<file path="config.mk">
export PLATFORM = ihp-sg13g2
export DESIGN_NAME = alu_flag_reg_stack_flat
export DESIGN_NICKNAME = d
export VERILOG_FILES = /design/src/rtl/alu_flag_reg_stack_if.sv /design/src/rtl/alu_flag_reg_stack.sv /design/src/flat_wrapper.sv
export SDC_FILE = /design/constraint.sdc
export NUM_CORES = 1
export LEC_CHECK = 0
export ABC_AREA = 1
export BUFFER_PORTS_ARGS = -buffer_cell sg13g2_buf_2
export CORE_ASPECT_RATIO = 0.75
export CORE_MARGIN = 24
export CORE_UTILIZATION = 48
export DETAILED_ROUTE_END_ITERATION = 7
export GPL_TIMING_DRIVEN = 0
export MAX_ROUTING_LAYER = Metal4
export PLACE_DENSITY = 0.79
export SYNTH_ARGS = -nofsm -noshare
export SYNTH_HDL_FRONTEND = slang
export SYNTH_SLANG_ARGS = --single-unit
</file>
<file path="constraint.sdc">
create_clock -name clk -period 1.9 [get_ports clk]
set_clock_uncertainty 0.15 [all_clocks]
set_input_delay 0.38 -clock clk [delete_from_list [all_inputs] [get_ports clk]]
set_output_delay 0.38 -clock clk [all_outputs]
set_load 0.005 [all_outputs]
</file>
<file path="src/rtl/alu_flag_reg_stack_if.sv">
// Bus between the ALU result path and the flag unit: flag candidates and
// update/save/restore controls in, architectural flags and stack status out.
interface alu_flag_reg_stack_if #(
  parameter int FLAG_W = 4,
  parameter int NUM_IN = 16,
  parameter int SEL_W  = 4,
  parameter int DEPTH  = 4
);
  localparam int DW = $clog2(DEPTH + 1);

  logic [SEL_W-1:0]         opcode;
  logic [NUM_IN*FLAG_W-1:0] in_flags;
  logic                     upd_valid;
  logic [FLAG_W-1:0]        upd_mask;
  logic                     push;
  logic                     pop;
  logic                     err_clr;
  logic [FLAG_W-1:0]        flags;
  logic [DW-1:0]            depth;
  logic                     stack_full;
  logic                     stack_empty;
  logic                     bad_op;
  logic                     err_ovf;
  logic                     err_udf;

  modport master (
    output opcode, in_flags, upd_valid, upd_mask, push, pop, err_clr,
    input  flags, depth, stack_full, stack_empty, bad_op, err_ovf, err_udf
  );

  modport slave (
    input  opcode, in_flags, upd_valid, upd_mask, push, pop, err_clr,
    output flags, depth, stack_full, stack_empty, bad_op, err_ovf, err_udf
  );
endinterface

</file>
<file path="src/rtl/alu_flag_reg_stack.sv">
// Registered ALU flag unit: per-opcode candidate select, masked merge into the
// flag register, and a LIFO that saves/restores flags across interrupts.
module alu_flag_reg_stack #(
  parameter int                FLAG_W      = 4,
  parameter int                NUM_IN      = 16,
  parameter int                SEL_W       = 4,
  parameter int                DEPTH       = 4,
  parameter logic [FLAG_W-1:0] RESET_FLAGS = '0
) (
  input logic              clk,
  input logic              rst_n,
  alu_flag_reg_stack_if.slave bus
);
  localparam int DW = $clog2(DEPTH + 1);
  localparam int AW = (DEPTH > 1) ? $clog2(DEPTH) : 1;
  localparam logic [DW-1:0]    DEPTH_L  = DW'(DEPTH);
  localparam logic [SEL_W:0]   NUM_IN_L = (SEL_W + 1)'(NUM_IN);

  logic [FLAG_W-1:0] r_flags;
  logic [DW-1:0]     r_depth;
  logic              r_bad_op;
  logic              r_err_ovf;
  logic              r_err_udf;
  logic [FLAG_W-1:0] r_stack [DEPTH];

  logic [FLAG_W-1:0] w_cand [NUM_IN];
  logic [FLAG_W-1:0] w_sel;
  logic [FLAG_W-1:0] w_flags_next;
  logic [AW-1:0]     w_wr_ptr;
  logic [AW-1:0]     w_rd_ptr;
  logic              w_op_ok;
  logic              w_empty;
  logic              w_full;
  logic              w_do_pop;
  logic              w_do_push;
  logic              w_ovf;
  logic              w_udf;
  logic              w_upd;

  genvar gi;
  generate
    for (gi = 0; gi < NUM_IN; gi++) begin : g_cand
      assign w_cand[gi] = bus.in_flags[gi*FLAG_W +: FLAG_W];
    end
  endgenerate

  always_comb begin
    w_sel = '0;
    for (int k = 0; k < NUM_IN; k++) begin
      if (bus.opcode == SEL_W'(k)) w_sel = w_cand[k];
    end
  end

  assign w_op_ok   = {1'b0, bus.opcode} < NUM_IN_L;
  assign w_empty   = (r_depth == '0);
  assign w_full    = (r_depth == DEPTH_L);
  // Pop wins over push; a successful pop also masks the update for this cycle.
  assign w_do_pop  = bus.pop & ~w_empty;
  assign w_udf     = bus.pop & w_empty;
  assign w_do_push = bus.push & ~bus.pop & ~w_full;
  assign w_ovf     = bus.push & ~bus.pop & w_full;
  assign w_upd     = bus.upd_valid & ~w_do_pop;
  assign w_wr_ptr  = r_depth[AW-1:0];
  assign w_rd_ptr  = AW'(r_depth - 1'b1);

  always_comb begin
    w_flags_next = r_flags;
    if (w_do_pop)
      w_flags_next = r_stack[w_rd_ptr];
    else if (w_upd && w_op_ok)
      w_flags_next = (r_flags & ~bus.upd_mask) | (w_sel & bus.upd_mask);
  end

  always_ff @(posedge clk or negedge rst_n) begin
    if (!rst_n) begin
      r_flags   <= RESET_FLAGS;
      r_depth   <= '0;
      r_bad_op  <= 1'b0;
      r_err_ovf <= 1'b0;
      r_err_udf <= 1'b0;
    end else begin
      r_flags   <= w_flags_next;
      r_bad_op  <= w_upd & ~w_op_ok;
      r_err_ovf <= w_ovf | (r_err_ovf & ~bus.err_clr);
      r_err_udf <= w_udf | (r_err_udf & ~bus.err_clr);
      if (w_do_pop)
        r_depth <= r_depth - 1'b1;
      else if (w_do_push)
        r_depth <= r_depth + 1'b1;
    end
  end

  // Stack storage carries no reset so it can map onto plain RAM; it saves pre-update flags.
  always_ff @(posedge clk) begin
    if (w_do_push) r_stack[w_wr_ptr] <= r_flags;
  end

  assign bus.flags       = r_flags;
  assign bus.depth       = r_depth;
  assign bus.stack_full  = w_full;
  assign bus.stack_empty = w_empty;
  assign bus.bad_op      = r_bad_op;
  assign bus.err_ovf     = r_err_ovf;
  assign bus.err_udf     = r_err_udf;
endmodule

</file>
<file path="src/flat_wrapper.sv">
// flat-port wrapper written by rule: the top's interface ports become plain ports
module alu_flag_reg_stack_flat 
#(
  parameter int                FLAG_W      = 4,
  parameter int                NUM_IN      = 16,
  parameter int                SEL_W       = 4,
  parameter int                DEPTH       = 4,
  parameter logic [FLAG_W-1:0] RESET_FLAGS = '0
)
  (clk, rst_n, bus_opcode, bus_in_flags, bus_upd_valid, bus_upd_mask, bus_push, bus_pop, bus_err_clr, bus_flags, bus_depth, bus_stack_full, bus_stack_empty, bus_bad_op, bus_err_ovf, bus_err_udf);
  alu_flag_reg_stack_if #(.FLAG_W(FLAG_W), .NUM_IN(NUM_IN), .SEL_W(SEL_W), .DEPTH(DEPTH)) bus_i ();
  input logic clk;
  input logic rst_n;
  input wire logic [$bits(bus_i.opcode)-1:0] bus_opcode;
  input wire logic [$bits(bus_i.in_flags)-1:0] bus_in_flags;
  input wire logic [$bits(bus_i.upd_valid)-1:0] bus_upd_valid;
  input wire logic [$bits(bus_i.upd_mask)-1:0] bus_upd_mask;
  input wire logic [$bits(bus_i.push)-1:0] bus_push;
  input wire logic [$bits(bus_i.pop)-1:0] bus_pop;
  input wire logic [$bits(bus_i.err_clr)-1:0] bus_err_clr;
  output wire logic [$bits(bus_i.flags)-1:0] bus_flags;
  output wire logic [$bits(bus_i.depth)-1:0] bus_depth;
  output wire logic [$bits(bus_i.stack_full)-1:0] bus_stack_full;
  output wire logic [$bits(bus_i.stack_empty)-1:0] bus_stack_empty;
  output wire logic [$bits(bus_i.bad_op)-1:0] bus_bad_op;
  output wire logic [$bits(bus_i.err_ovf)-1:0] bus_err_ovf;
  output wire logic [$bits(bus_i.err_udf)-1:0] bus_err_udf;
  assign bus_i.opcode = bus_opcode;
  assign bus_i.in_flags = bus_in_flags;
  assign bus_i.upd_valid = bus_upd_valid;
  assign bus_i.upd_mask = bus_upd_mask;
  assign bus_i.push = bus_push;
  assign bus_i.pop = bus_pop;
  assign bus_i.err_clr = bus_err_clr;
  assign bus_flags = bus_i.flags;
  assign bus_depth = bus_i.depth;
  assign bus_stack_full = bus_i.stack_full;
  assign bus_stack_empty = bus_i.stack_empty;
  assign bus_bad_op = bus_i.bad_op;
  assign bus_err_ovf = bus_i.err_ovf;
  assign bus_err_udf = bus_i.err_udf;
  alu_flag_reg_stack #(.FLAG_W(FLAG_W), .NUM_IN(NUM_IN), .SEL_W(SEL_W), .DEPTH(DEPTH), .RESET_FLAGS(RESET_FLAGS)) u_core (.clk(clk), .rst_n(rst_n), .bus(bus_i));
endmodule
</file>
# --- Word level (Yosys, flattened, before mapping) ---
# Memories as Yosys holds them, arrays and structs flattened.
# Cells that the tools add are included.
totals:
  ff_bits: 9
  ram_bits: 16
  input_bits: 78
  output_inout_bits: 12
  elab_cells: 68
  memories: 1
mem_list:
  columns: ["name", "words", "width", "read_ports", "rd_ports_with_merged_regs", "write_ports", "line_no", "rtl"]
  rows:
  - ["u_core.r_stack", 4, 4, 1, 0, 1, "alu_flag_reg_stack.sv:24", "logic [FLAG_W-1:0] r_stack [DEPTH];"]
classes:
  add_sub_neg: 2
  n_eq_ne: 16
  muxes: 22
  bitwise_logic: 19
  reduce_logical: 4
op_table:
  columns: ["cell", "count"]
  rows:
  - ["$mux 4", 18]
  - ["$eq 4x4->1 const B", 8]
  - ["$eq 4x3->1 const B", 4]
  - ["$and 1x1->1", 8]
  - ["$and 4x4->4", 2]
  - ["$eq 4x2->1 const B", 2]
  - ["$mux 3", 2]
  - ["$not 1->1", 5]
  - ["$eq 4x1->1 const B", 1]
  - ["$logic_not 4->1", 1]
  - ["$not 4->4", 1]
  - ["$or 4x4->4", 1]
  - ["$reduce_bool 2->1", 2]
  - ["$add 3x1->3 const B", 1]
  - ["$eq 3x3->1 const B", 1]
  - ["$logic_not 3->1", 1]
  - ["$sub 3x1->3 const B", 1]
  - ["$mux 1", 2]
  - ["$or 1x1->1", 2]

# --- Depth between registers and ports, before layout ---
# Gate-level depths: netlist (run 1).
logic_depth:
  depth_word: 21
  ltp_mapped: 10
  ltp_nobuf: 10

# --- Worst setup path after synthesis (run 1) ---
# Ideal clock, no wire load.
synth_timing:
  path_type: "in2reg"
  from: "input bus_opcode[2]"
  to: "register u_core.r_flags[2], in the netlist u_core.bus.flags[2]"
  setup_time_ns: 0.116
  arrival_ns: 0.893
  t_required_ns: 1.634
  slack_ns: 0.741
  path_stages: 9
  n_path_buf: 1
  path_cell_list: "nor2_2 > buf_8 > nand3_1 > nand2_1 > nor2_1 > nor2b_1 > nand2_1 > nand2_1 > nand2_1"
synth_between:
  elab_chain_len: 21
  word_cells_on_any_way: 36
  classes_between: "eq/ne: 15; mux: 18; bitwise: 2; reduce/logical: 1"
synth_rtl:
  columns: ["element", "line_no", "rtl"]
  rows:
  - ["from (decl)", "flat_wrapper.sv:14", "input wire logic [$bits(bus_i.opcode)-1:0] bus_opcode;"]
  - ["$logic_not 4->1", "alu_flag_reg_stack.sv:50", "if (bus.opcode == SEL_W'(k)) w_sel = w_cand[k];"]
  - ["$mux 4 (15 in a row)", "alu_flag_reg_stack.sv:50", null]
  - ["$mux 4 *", "alu_flag_reg_stack.sv:50", null]
  - ["$and 4x4->4 *", "alu_flag_reg_stack.sv:71", "w_flags_next = (r_flags & ~bus.upd_mask) | (w_sel & bus.upd_mask);"]
  - ["$or 4x4->4 *", "alu_flag_reg_stack.sv:71", null]
  - ["$mux 4 *", "alu_flag_reg_stack.sv:70", "else if (w_upd && w_op_ok)"]
  - ["$mux 4 *", "alu_flag_reg_stack.sv:68", "if (w_do_pop)"]
  - ["to (signal assigned)", "alu_flag_reg_stack.sv:82", "r_flags <= w_flags_next;"]
  - ["to (decl)", "alu_flag_reg_stack.sv:19", "logic [FLAG_W-1:0] r_flags;"]
# Mark *: on every way between the ends. The rest lies on a longest branch, timed or not. The select of a mux whose other input is x is not followed.
# A chain may end at the register's enable or synchronous reset.

# --- Worst setup path after layout (run 1) ---
layout_timing:
  from: "input bus_opcode[2]"
  to: "register u_core.r_flags[1], in the netlist u_core.bus.flags[1]"
# The elaborated chain is that of the path after synthesis.

==> results of run 1 <==
==> cell type report <==
type / count / share of cell area
sequential: 25 / 0.277
multi-input combinational: 224 / 0.432
clock inverter: 3 / 0.00369
clock buffer: 5 / 0.0164
tie: 17 / 0.0279
inverter: 30 / 0.0406
buffer: 3 / 0.0103
timing repair buffer: 95 / 0.192
==> layer usage <==
metal	wire [um]	track usage
Metal5	0	-
Metal3	4540	0.129
Metal4	420	0
Metal2	4720	0.183
==> cell usage in the layout (no fill, tap or decap) <==
cell,netlist,routed
nor2b_1,13,13
nor3_1,8,8
buf_4,1,6
buf_2,0,88
xnor2_1,1,1
o21ai_1,23,23
nand3_1,39,39
inv_4,2,2
nor2_1,28,28
nor2b_2,1,1
a22oi_1,8,8
buf_1,1,8
nand2b_1,1,1
inv_2,3,3
tiehi,1,16
nand2_2,8,8
nand2_1,77,77
buf_8,1,1
tielo,1,1
inv_1,25,28
a21oi_1,5,5
nor2_2,8,8
a21o_1,4,4
dfrbpq_1,25,25
==> report_power, final <==
group | switching [mW] | total (mW) | internal [mW]
Clock | 0.115 | 0.218 | 0.102
Combinational | 0.324 | 0.556 | 0.232
Sequential | 0.0856 | 1.12 | 1.03
==> sequential cells by signal, summed over array words and instances (netlist names) <==
register            flops
u_core.bus.err_udf      1
u_core.r_stack         16
u_core.bus.err_ovf      1
u_core.bus.flags        4
u_core.bus.depth        3
==> worst max path at each step <==
stage,endpoint
floorplan,u_core.bus.flags[2]
CTS,bus_stack_empty
global route,u_core.bus.flags[3]
global placement,u_core.bus.flags[2]
finish,u_core.bus.flags[1]
detailed placement,u_core.bus.flags[3]
==> metrics by stage <==
step | std cells | worst slack, ns | area [um2]
2_1_floorplan | 299 | 0.741 | 3480
3_3_place_gp | 387 | 0.457 | 4280
3_5_place_dp | 394 | 0.286 | 4330
4_1_cts | 402 | 0.482 | 4420
5_1_grt | 402 | 0.378 | 4420
6_report | 402 | 0.484 | 4420
==> worst register-to-register path: cells and delay by family, from the launching register on <==
kind | cells | stage delay [ns]
AND/OR/NAND/NOR | 3 | 0.41
flip-flops | 1 | 0.24
buffers and inverters | 2 | 0.23
AO/OA/AOI/OAI | 2 | 0.12
==> cells by family (layout without fill, tap and decap cells) <==
logic type / count (synthesis) / count (layout) / share of synthesized area
AND/OR/NAND/NOR: 183 / 183 / 0.445
AO/OA/AOI/OAI: 40 / 40 / 0.116
buffers and inverters: 33 / 136 / 0.0667
flip-flops: 25 / 25 / 0.363
other: 2 / 17 / 0.00430
XOR/XNOR: 1 / 1 / 0.00430
==> flow_summary.ini, run 1 <==
[outcome]
status = finished, final reports clean

[critical_path]
crit_path_start = bus_opcode[2]
r2r_end = u_core.bus.depth[1]
path_buf_inv = 3
critPathCaptureType = flip-flop
reg2reg_from = u_core.bus.depth[0]
cp.arrival_ns = 1.35
crit_cells = 10
crit_top_cell = nand2_1
setup.worst_path.class = primary input to flip-flop
r2r_slack_ns = 0.63
crit_family = simple AND/OR/NAND/NOR gates
rr_worst_depth = 7
cp.required_ns = 1.83
startpoint_type = primary input
critPathMaxFanout = 8
cp_cell_sequence = buf_2, nor2_2, buf_8, buf_1, nand2_1, o21ai_1, nor2_1, nand3_1, nand2_1, nand2_1
cpPeakStageDelay_ns = 0.18
crit_slowest_cell = buf_1

[logic_synthesis]
synth_seq_area_share = 0.363
synth.largest_area_cell = dfrbpq_1
synth_top_area_frac = 0.363
yosys.cell_types.count = 23
synthFlopType = dfrbpq_1
synth-seq-cells = 25
synth_cells = 284
synth_area_um2 = 3370
synth.area.top_cells = dfrbpq_1 (36%), nand2_1 (17%), nand3_1 (10%), o21ai_1 (6.2%), nor2_1 (6.0%)
avgSynthCellArea_um2 = 11.9
yosysMostFrequentCell = nand2_1
yosys_warnings = 1
synth_common_cells = nand2_1 (77), nand3_1 (39), nor2_1 (28)

[cts]
htree_levels = 2
cts_buffers = 5
postCtsSetupBuffers = 0
clk_path_buf_depth = 2
holdBufCountCts = 0
clk_pin_slew_ns = 0.05
cts_root_buf = buf_4
cts_sinks = 25
cts_resized = 0
clock_latency_ns = 0.19
cts_tree = done

[sta]
period_minus_slack_ns = 1.42
drv_fanout = 0
rsz0062_at_grt = false
worstMarginPinSlew_ns = 0.282
max_clock_freq_mhz = 706
maxSlewHeadroom = 0.888
drv_slew = 0
whs_ns = 0.145
fin_crit_sh = 0.745
finalSetupViolations = 0
hold_viol_final = 0
tns_ns = 0

[finish]
fin_nets = 479
post-route-util = 0.673
diodes = 0
multi_input_area_um2 = 1910
syn2layout_area_growth_pct = 31.0
layout-drive-gt1-share = 0.291
ff_latch_area_um2 = 1220
fillers = 368

[detailed_routing]
firstDrtPassIters = 4
routed_wl_um = 9680
routedWlPerCell_um = 24.1
viasPerCell = 5.33
ant_nets = 0
post-route-drc-count = 0
vias = 2143
first_iter_violations = 87

[die]
num_io_pins = 90
fp-row-count = 18
core_region_area_um2 = 6560
taps = 0
start_util = 0.514
die_h_um = 121
die_w_um = 145
dieArea_um2 = 17500

[global_route]
grt_pass1_vias = 2302
antenna_found_initial = 0
grt_pass1_wl_um = 15000
grt_usage = 0.107
overflow = 0
grt_max_degree = 9

[power]
ir_worst_vdd_mv = 4.36
power_density_nw_per_um2 = 428
p_leak_nw = 153
finalPower_mw = 1.89

[min_path]
hp-class = flip-flop to flip-flop
min_path_cells = 2
hp-start = u_core.bus.err_udf
holdPathEnd = u_core.bus.err_udf

[place]
place_hpwl_um = 8430
gp_congestion = 0.678
port_buffers = 88

[job]
cap_viol_max_count = 0
Power figures use the tool's default switching activity.
==> run 2, diff against run 1 <==
- ABC_AREA: 1 -> 0
- CORE_UTILIZATION: 48 -> 45
- PLACE_DENSITY: 0.79 -> 0.78
- clock period: 1.9 -> 1.2 ns (I/O delays scaled with it)
==> run 2 against run 1 <==
Wire length up 5.2%. Cell count down 15%. Synthesized cell count down 27%. Sequential power up 67%. Core utilization down 1.2 points. The flow now finishes with violations (negative setup slack). Total power up 86%. Die area up 5.4%. Hold slack worse by 0.082 ns.
==> flow_summary.ini, run 2 <==
[cts]
clock_latency_ns = 0.20
cts_root_buf = buf_4
cts_sinks = 25
clk_path_buf_depth = 2
clk_pin_slew_ns = 0.05
cts_tree = done
htree_levels = 2
cts_buffers = 5

[detailed_routing]
ant_nets = 0
routed_wl_um = 10200
vias = 2019
viasPerCell = 5.90
routedWlPerCell_um = 29.8
firstDrtPassIters = 4
post-route-drc-count = 0
first_iter_violations = 182

[die]
die_w_um = 149
taps = 0
start_util = 0.474
fp-row-count = 19
num_io_pins = 90
dieArea_um2 = 18400
core_region_area_um2 = 7240
die_h_um = 124

[sta]
drv_slew = 0
maxSlewHeadroom = 0.889
setup_slack_ns = -0.0274
worstMarginPinSlew_ns = 0.279
max_clock_freq_mhz = 815
drv_fanout = 0
rsz0062_at_grt = true
fin_crit_sh = 1.02
finalSetupViolations = 4
period_minus_slack_ns = 1.23
whs_ns = 0.0633
hold_viol_final = 0

[finish]
largest_reg_flops = 16
mostFrequentLayoutCells = buf_2 (89), mux2_1 (31), nand3_1 (28)
diodes = 0
multi_input_area_um2 = 2000
fin_nets = 419
fillers = 351
layout-drive-gt1-share = 0.395
final_cells = 342
ff_latch_area_um2 = 1230
syn2layout_area_growth_pct = 39.5
final_common_cell = buf_2
top_register = u_core.r_stack

[power]
ir_worst_vdd_mv = 8.55
finalPower_mw = 3.51
power_density_nw_per_um2 = 732
p_leak_nw = 190

[place]
dp.cells = 321
place_ws_ns = -0.540
gp_congestion = 0.682
place_hpwl_um = 8270
port_buffers = 86

[logic_synthesis]
synth_common_cells = mux2_1 (31), nand3_1 (28), dfrbpq_1 (25)
synth_seq_area_share = 0.357
yosys.cell_types.count = 31
synth.area.top_cells = dfrbpq_1 (36%), mux2_1 (16%), nand3_1 (7.4%), mux4_1 (4.4%), nor2b_1 (4.0%)
synthFlopType = dfrbpq_1
yosys_warnings = 1
synth.largest_area_cell = dfrbpq_1
synth_top_area_frac = 0.357
avgSynthCellArea_um2 = 16.5
synth_cells = 208
synth_area_um2 = 3430
yosysMostFrequentCell = mux2_1
synth-seq-cells = 25

[job]
cap_viol_max_count = 0

[outcome]
violations = negative setup slack
status = finished, violations left

[critical_path]
crit_top_cell = buf_2
crit_path_start = bus_opcode[2]
cp.required_ns = 1.12
path_buf_inv = 3
r2r_end = u_core.bus.flags[0]
crit_family = simple AND/OR/NAND/NOR gates
critPathMaxFanout = 8
rr_worst_depth = 6
crit_cells = 8
crit_slowest_cell = nand4_1
setup.worst_path.class = primary input to flip-flop
cpPeakStageDelay_ns = 0.20
r2r_slack_ns = -0.02
critPathCaptureType = flip-flop
cp.arrival_ns = 1.15
reg2reg_from = u_core.bus.depth[1]
crit_end = u_core.bus.flags[0]
cp_cell_sequence = buf_2, buf_2, buf_4, mux2_1, nand3_1, nand4_1, nor3_2, a221oi_1
startpoint_type = primary input

[global_route]
grt_max_degree = 9
grt_pass1_wl_um = 14800
antenna_found_initial = 0
grt_usage = 0.101
overflow = 0
grt_pass1_vias = 2120

[min_path]
hp-class = primary input to async pin
-- run 2: changes by cell type after synthesis, moves of 11 or more --
cell	before	now
nand2_1	77	8
inv_1	25	8
nand3_1	39	28
mux2_1	0	31
nor2_1	28	13
o21ai_1	23	3
-- run 2: area by class of cell --
cell class	instances	share of cell area
Multi-Input combinational cell	160	0.418
Sequential cell	25	0.257
Timing Repair Buffer	112	0.226
Buffer	12	0.0459
Tie cell	17	0.0258
Clock buffer	5	0.0152
Inverter	8	0.00909
Clock inverter	3	0.00341
-- run 2: kinds of logic (layout without fill, tap and decap cells) --
| kind of cell | count (synthesis) | count (layout) | synth area share |
|---|---|---|---|
| simple gates | 88 | 88 | 0.234 |
| compound gates | 36 | 36 | 0.116 |
| mux | 35 | 35 | 0.208 |
| flops | 25 | 25 | 0.357 |
| buf+inv | 21 | 140 | 0.0766 |
| other cells | 2 | 17 | 0.00423 |
| xor+xnor | 1 | 1 | 0.00423 |
-- run 2: worst min-delay path by stage --
stage / start / endpoint / slack, ns / cells after the start
after floorplan: u_core.r_stack[3][0] / u_core.r_stack[3][0] / 0.15 / 1
after global placement: u_core.r_stack[3][0] / u_core.r_stack[3][0] / 0.16 / 1
after detailed placement: u_core.r_stack[2][1] / u_core.r_stack[2][1] / 0.16 / 1
after CTS: rst_n / u_core.bus.flags[2] / 0.06 / 1
after global routing: rst_n / u_core.bus.flags[2] / 0.05 / 1
final: rst_n / u_core.bus.flags[2] / 0.06 / 1
-- run 2: metrics by stage --
stage	area, um2	utilization	TNS, ns
4_1_cts	4710	0.650	-0.680
3_3_place_gp	4320	0.597	-2.07
3_5_place_dp	4410	0.609	-4.18
2_1_floorplan	3540	-	0
6_report	4790	0.661	-0.0664
5_1_grt	4790	0.661	-0.408
-- run 2: repair_timing --
item                       in CTS  in global routing
hold buffers                    0                  0
resized for setup              34                 17
pin swaps                      12                 11
cloned                          0                  0
setup endpoints to repair      23                 19
setup buffers                  12                  7
-- run 2: per-layer routing --
layer / vias up / wire length (um) / GRT usage
Metal3: 66 / 4250 / 0.112
Metal5: - / 0 / -
Metal1: 1036 / - / -
Metal2: 917 / 5460 / 0.183
Metal4: 0 / 473 / 0.00319
-- run 2: report_power, final --
| part | switching [mW] | total, mW | internal (mW) |
|---|---|---|---|
| clock | 0.182 | 0.344 | 0.162 |
| sequential | 0.191 | 1.87 | 1.68 |
| combinational | 0.519 | 1.30 | 0.777 |
| total | 0.892 | 3.51 | 2.61 |
==> run 3, diff against run 2 <==
- CELL_PAD_IN_SITES_DETAIL_PLACEMENT: unset -> 0
- CELL_PAD_IN_SITES_GLOBAL_PLACEMENT: unset -> 1
- CORE_UTILIZATION: 45 -> 38
- CTS_CLUSTER_DIAMETER: unset -> 200
- PLACE_DENSITY: 0.78 -> unset
- PLACE_DENSITY_LB_ADDON: unset -> 0.1
- clock period: 1.2 -> 1.4 ns (I/O delays scaled with it)
==> run 3 against run 2 <==
The run now ends clean. Clock power down 14%. Sequential cell count is the same. Non-clock buffer count decreased by 10. Hold slack better by 0.040 ns. Total power down 14%. Sequential power down 15%. Sequential share of layout area increased by 0.58 points. Combinational power down 13%. Largest power group unchanged. Highest routed layer unchanged.
==> flow_summary.ini, run 3 (synthesis results as in run 2) <==
[global_route]
grt_max_degree = 9
antenna_found_initial = 0
overflow = 0
grt_pass1_wl_um = 14500
grt_usage = 0.0893
grt_pass1_vias = 2112

[detailed_routing]
routed_wl_um = 9920
post-route-drc-count = 0
first_iter_violations = 155
vias = 1859
viasPerCell = 5.60
ant_nets = 0
routedWlPerCell_um = 29.9
firstDrtPassIters = 4

[cts]
clock_latency_ns = 0.20
clk_path_buf_depth = 2
cts_tree = done
cts_root_buf = buf_4
cts_sinks = 25
cts_buffers = 5
htree_levels = 2
clk_pin_slew_ns = 0.05

[finish]
multi_input_area_um2 = 1960
top_register = u_core.r_stack
syn2layout_area_growth_pct = 36.0
layout-drive-gt1-share = 0.367
fillers = 521
fin_nets = 409
ff_latch_area_um2 = 1230
diodes = 0
post-route-util = 0.537
mostFrequentLayoutCells = buf_2 (94), mux2_1 (31), nand3_1 (28)
largest_reg_flops = 16
final_common_cell = buf_2

[critical_path]
path_buf_inv = 5
reg2reg_from = u_core.bus.depth[1]
setup.worst_path.class = primary input to flip-flop
crit_family = buffers and inverters
cpPeakStageDelay_ns = 0.16
crit_top_cell = buf_2
rr_worst_depth = 8
startpoint_type = primary input
cp.required_ns = 1.31
cp_cell_sequence = buf_2, buf_2, buf_4, buf_2, buf_2, nand4_1, nand3_1, a221oi_1, a221oi_1
r2r_end = u_core.bus.flags[1]
critPathMaxFanout = 8
cp.arrival_ns = 1.25
critPathCaptureType = flip-flop
r2r_slack_ns = 0.09
crit_slowest_cell = a221oi_1

[die]
taps = 0
num_io_pins = 90
fp-row-count = 21
dieArea_um2 = 20600
start_util = 0.395
die_h_um = 130
core_region_area_um2 = 8690
die_w_um = 158

[power]
p_leak_nw = 277
power_density_nw_per_um2 = 647
ir_worst_vdd_mv = 8.68

[place]
place_ws_ns = -0.314
gp_congestion = 0.647
port_buffers = 86
place_hpwl_um = 8500

[job]
cap_viol_max_count = 0

[sta]
period_minus_slack_ns = 1.34
maxSlewHeadroom = 0.893
max_clock_freq_mhz = 747
fin_crit_sh = 0.956
setup_slack_ns = 0.0610
rsz0062_at_grt = true
finalSetupViolations = 0
hold_viol_final = 0
drv_fanout = 0
drv_slew = 0
worstMarginPinSlew_ns = 0.269

[min_path]
hp-class = primary input to async pin

[outcome]
status = finished, final reports clean
[run 3: changes by cell type in the layout (fill, tap and decap cells not counted), sizes merged]
cell / before / now
buf: 129 / 119
[run 3: worst max-delay path by stage]
stage | startpoint | depth (start not counted) | to | slack [ns]
2_1_floorplan | bus_push | 4 | u_core.r_stack[1][0] | 0.21
3_3_place_gp | bus_pop | 5 | u_core.r_stack[1][0] | -0.09
3_5_place_dp | bus_opcode[1] | 9 | u_core.bus.flags[3] | -0.31
4_1_cts | u_core.bus.depth[1] | 9 | u_core.bus.flags[3] | 0.0001
5_1_grt | u_core.bus.depth[1] | 9 | u_core.bus.flags[3] | -0.007
6_report | bus_opcode[2] | 9 | u_core.bus.flags[3] | 0.06
[run 3: report_power, final]
part,switching (mW),total [mW],internal [mW]
clock,0.159,0.297,0.138
combinational,0.406,1.13,0.726
sequential,0.158,1.59,1.43
total,0.722,3.02,2.30
[run 3: layer usage]
layer / vias up / GRT usage / wire length, um
Metal3: 10 / 0.122 / 5100
Metal2: 834 / 0.138 / 4780
Metal1: 1015 / - / -
Metal5: - / - / 0
Metal4: 0 / 0 / 38
[run 3: stage by stage]
step	instances	cell area (um2)	setup TNS (ns)	total power [mW]	hold WS, ns
6_report	332	4670	0	3.02	0.103
2_1_floorplan	223	3540	0	2.24	0.149
5_1_grt	332	4670	-0.00708	3.20	0.0874
3_5_place_dp	321	4410	-1.53	2.61	0.161
3_3_place_gp	309	4320	-0.441	2.58	0.160
4_1_cts	332	4550	0	2.95	0.0973
[run 3: what timing repair did]
action	CTS	global route
setup buffers	3	0
endpoints found under the hold margin	0	0
resized for setup	10	16
pin swaps	1	5
endpoints found under the setup margin	14	6
hold buffers	0	0
[run 3: layout make-up]
type / instances / area share
clock buffer: 5 / 0.0155
multi-input combinational: 160 / 0.421
inverter: 8 / 0.00933
tie: 17 / 0.0264
timing repair buffer: 101 / 0.215
clock inverter: 3 / 0.00350
sequential: 25 / 0.263
buffer: 13 / 0.0474
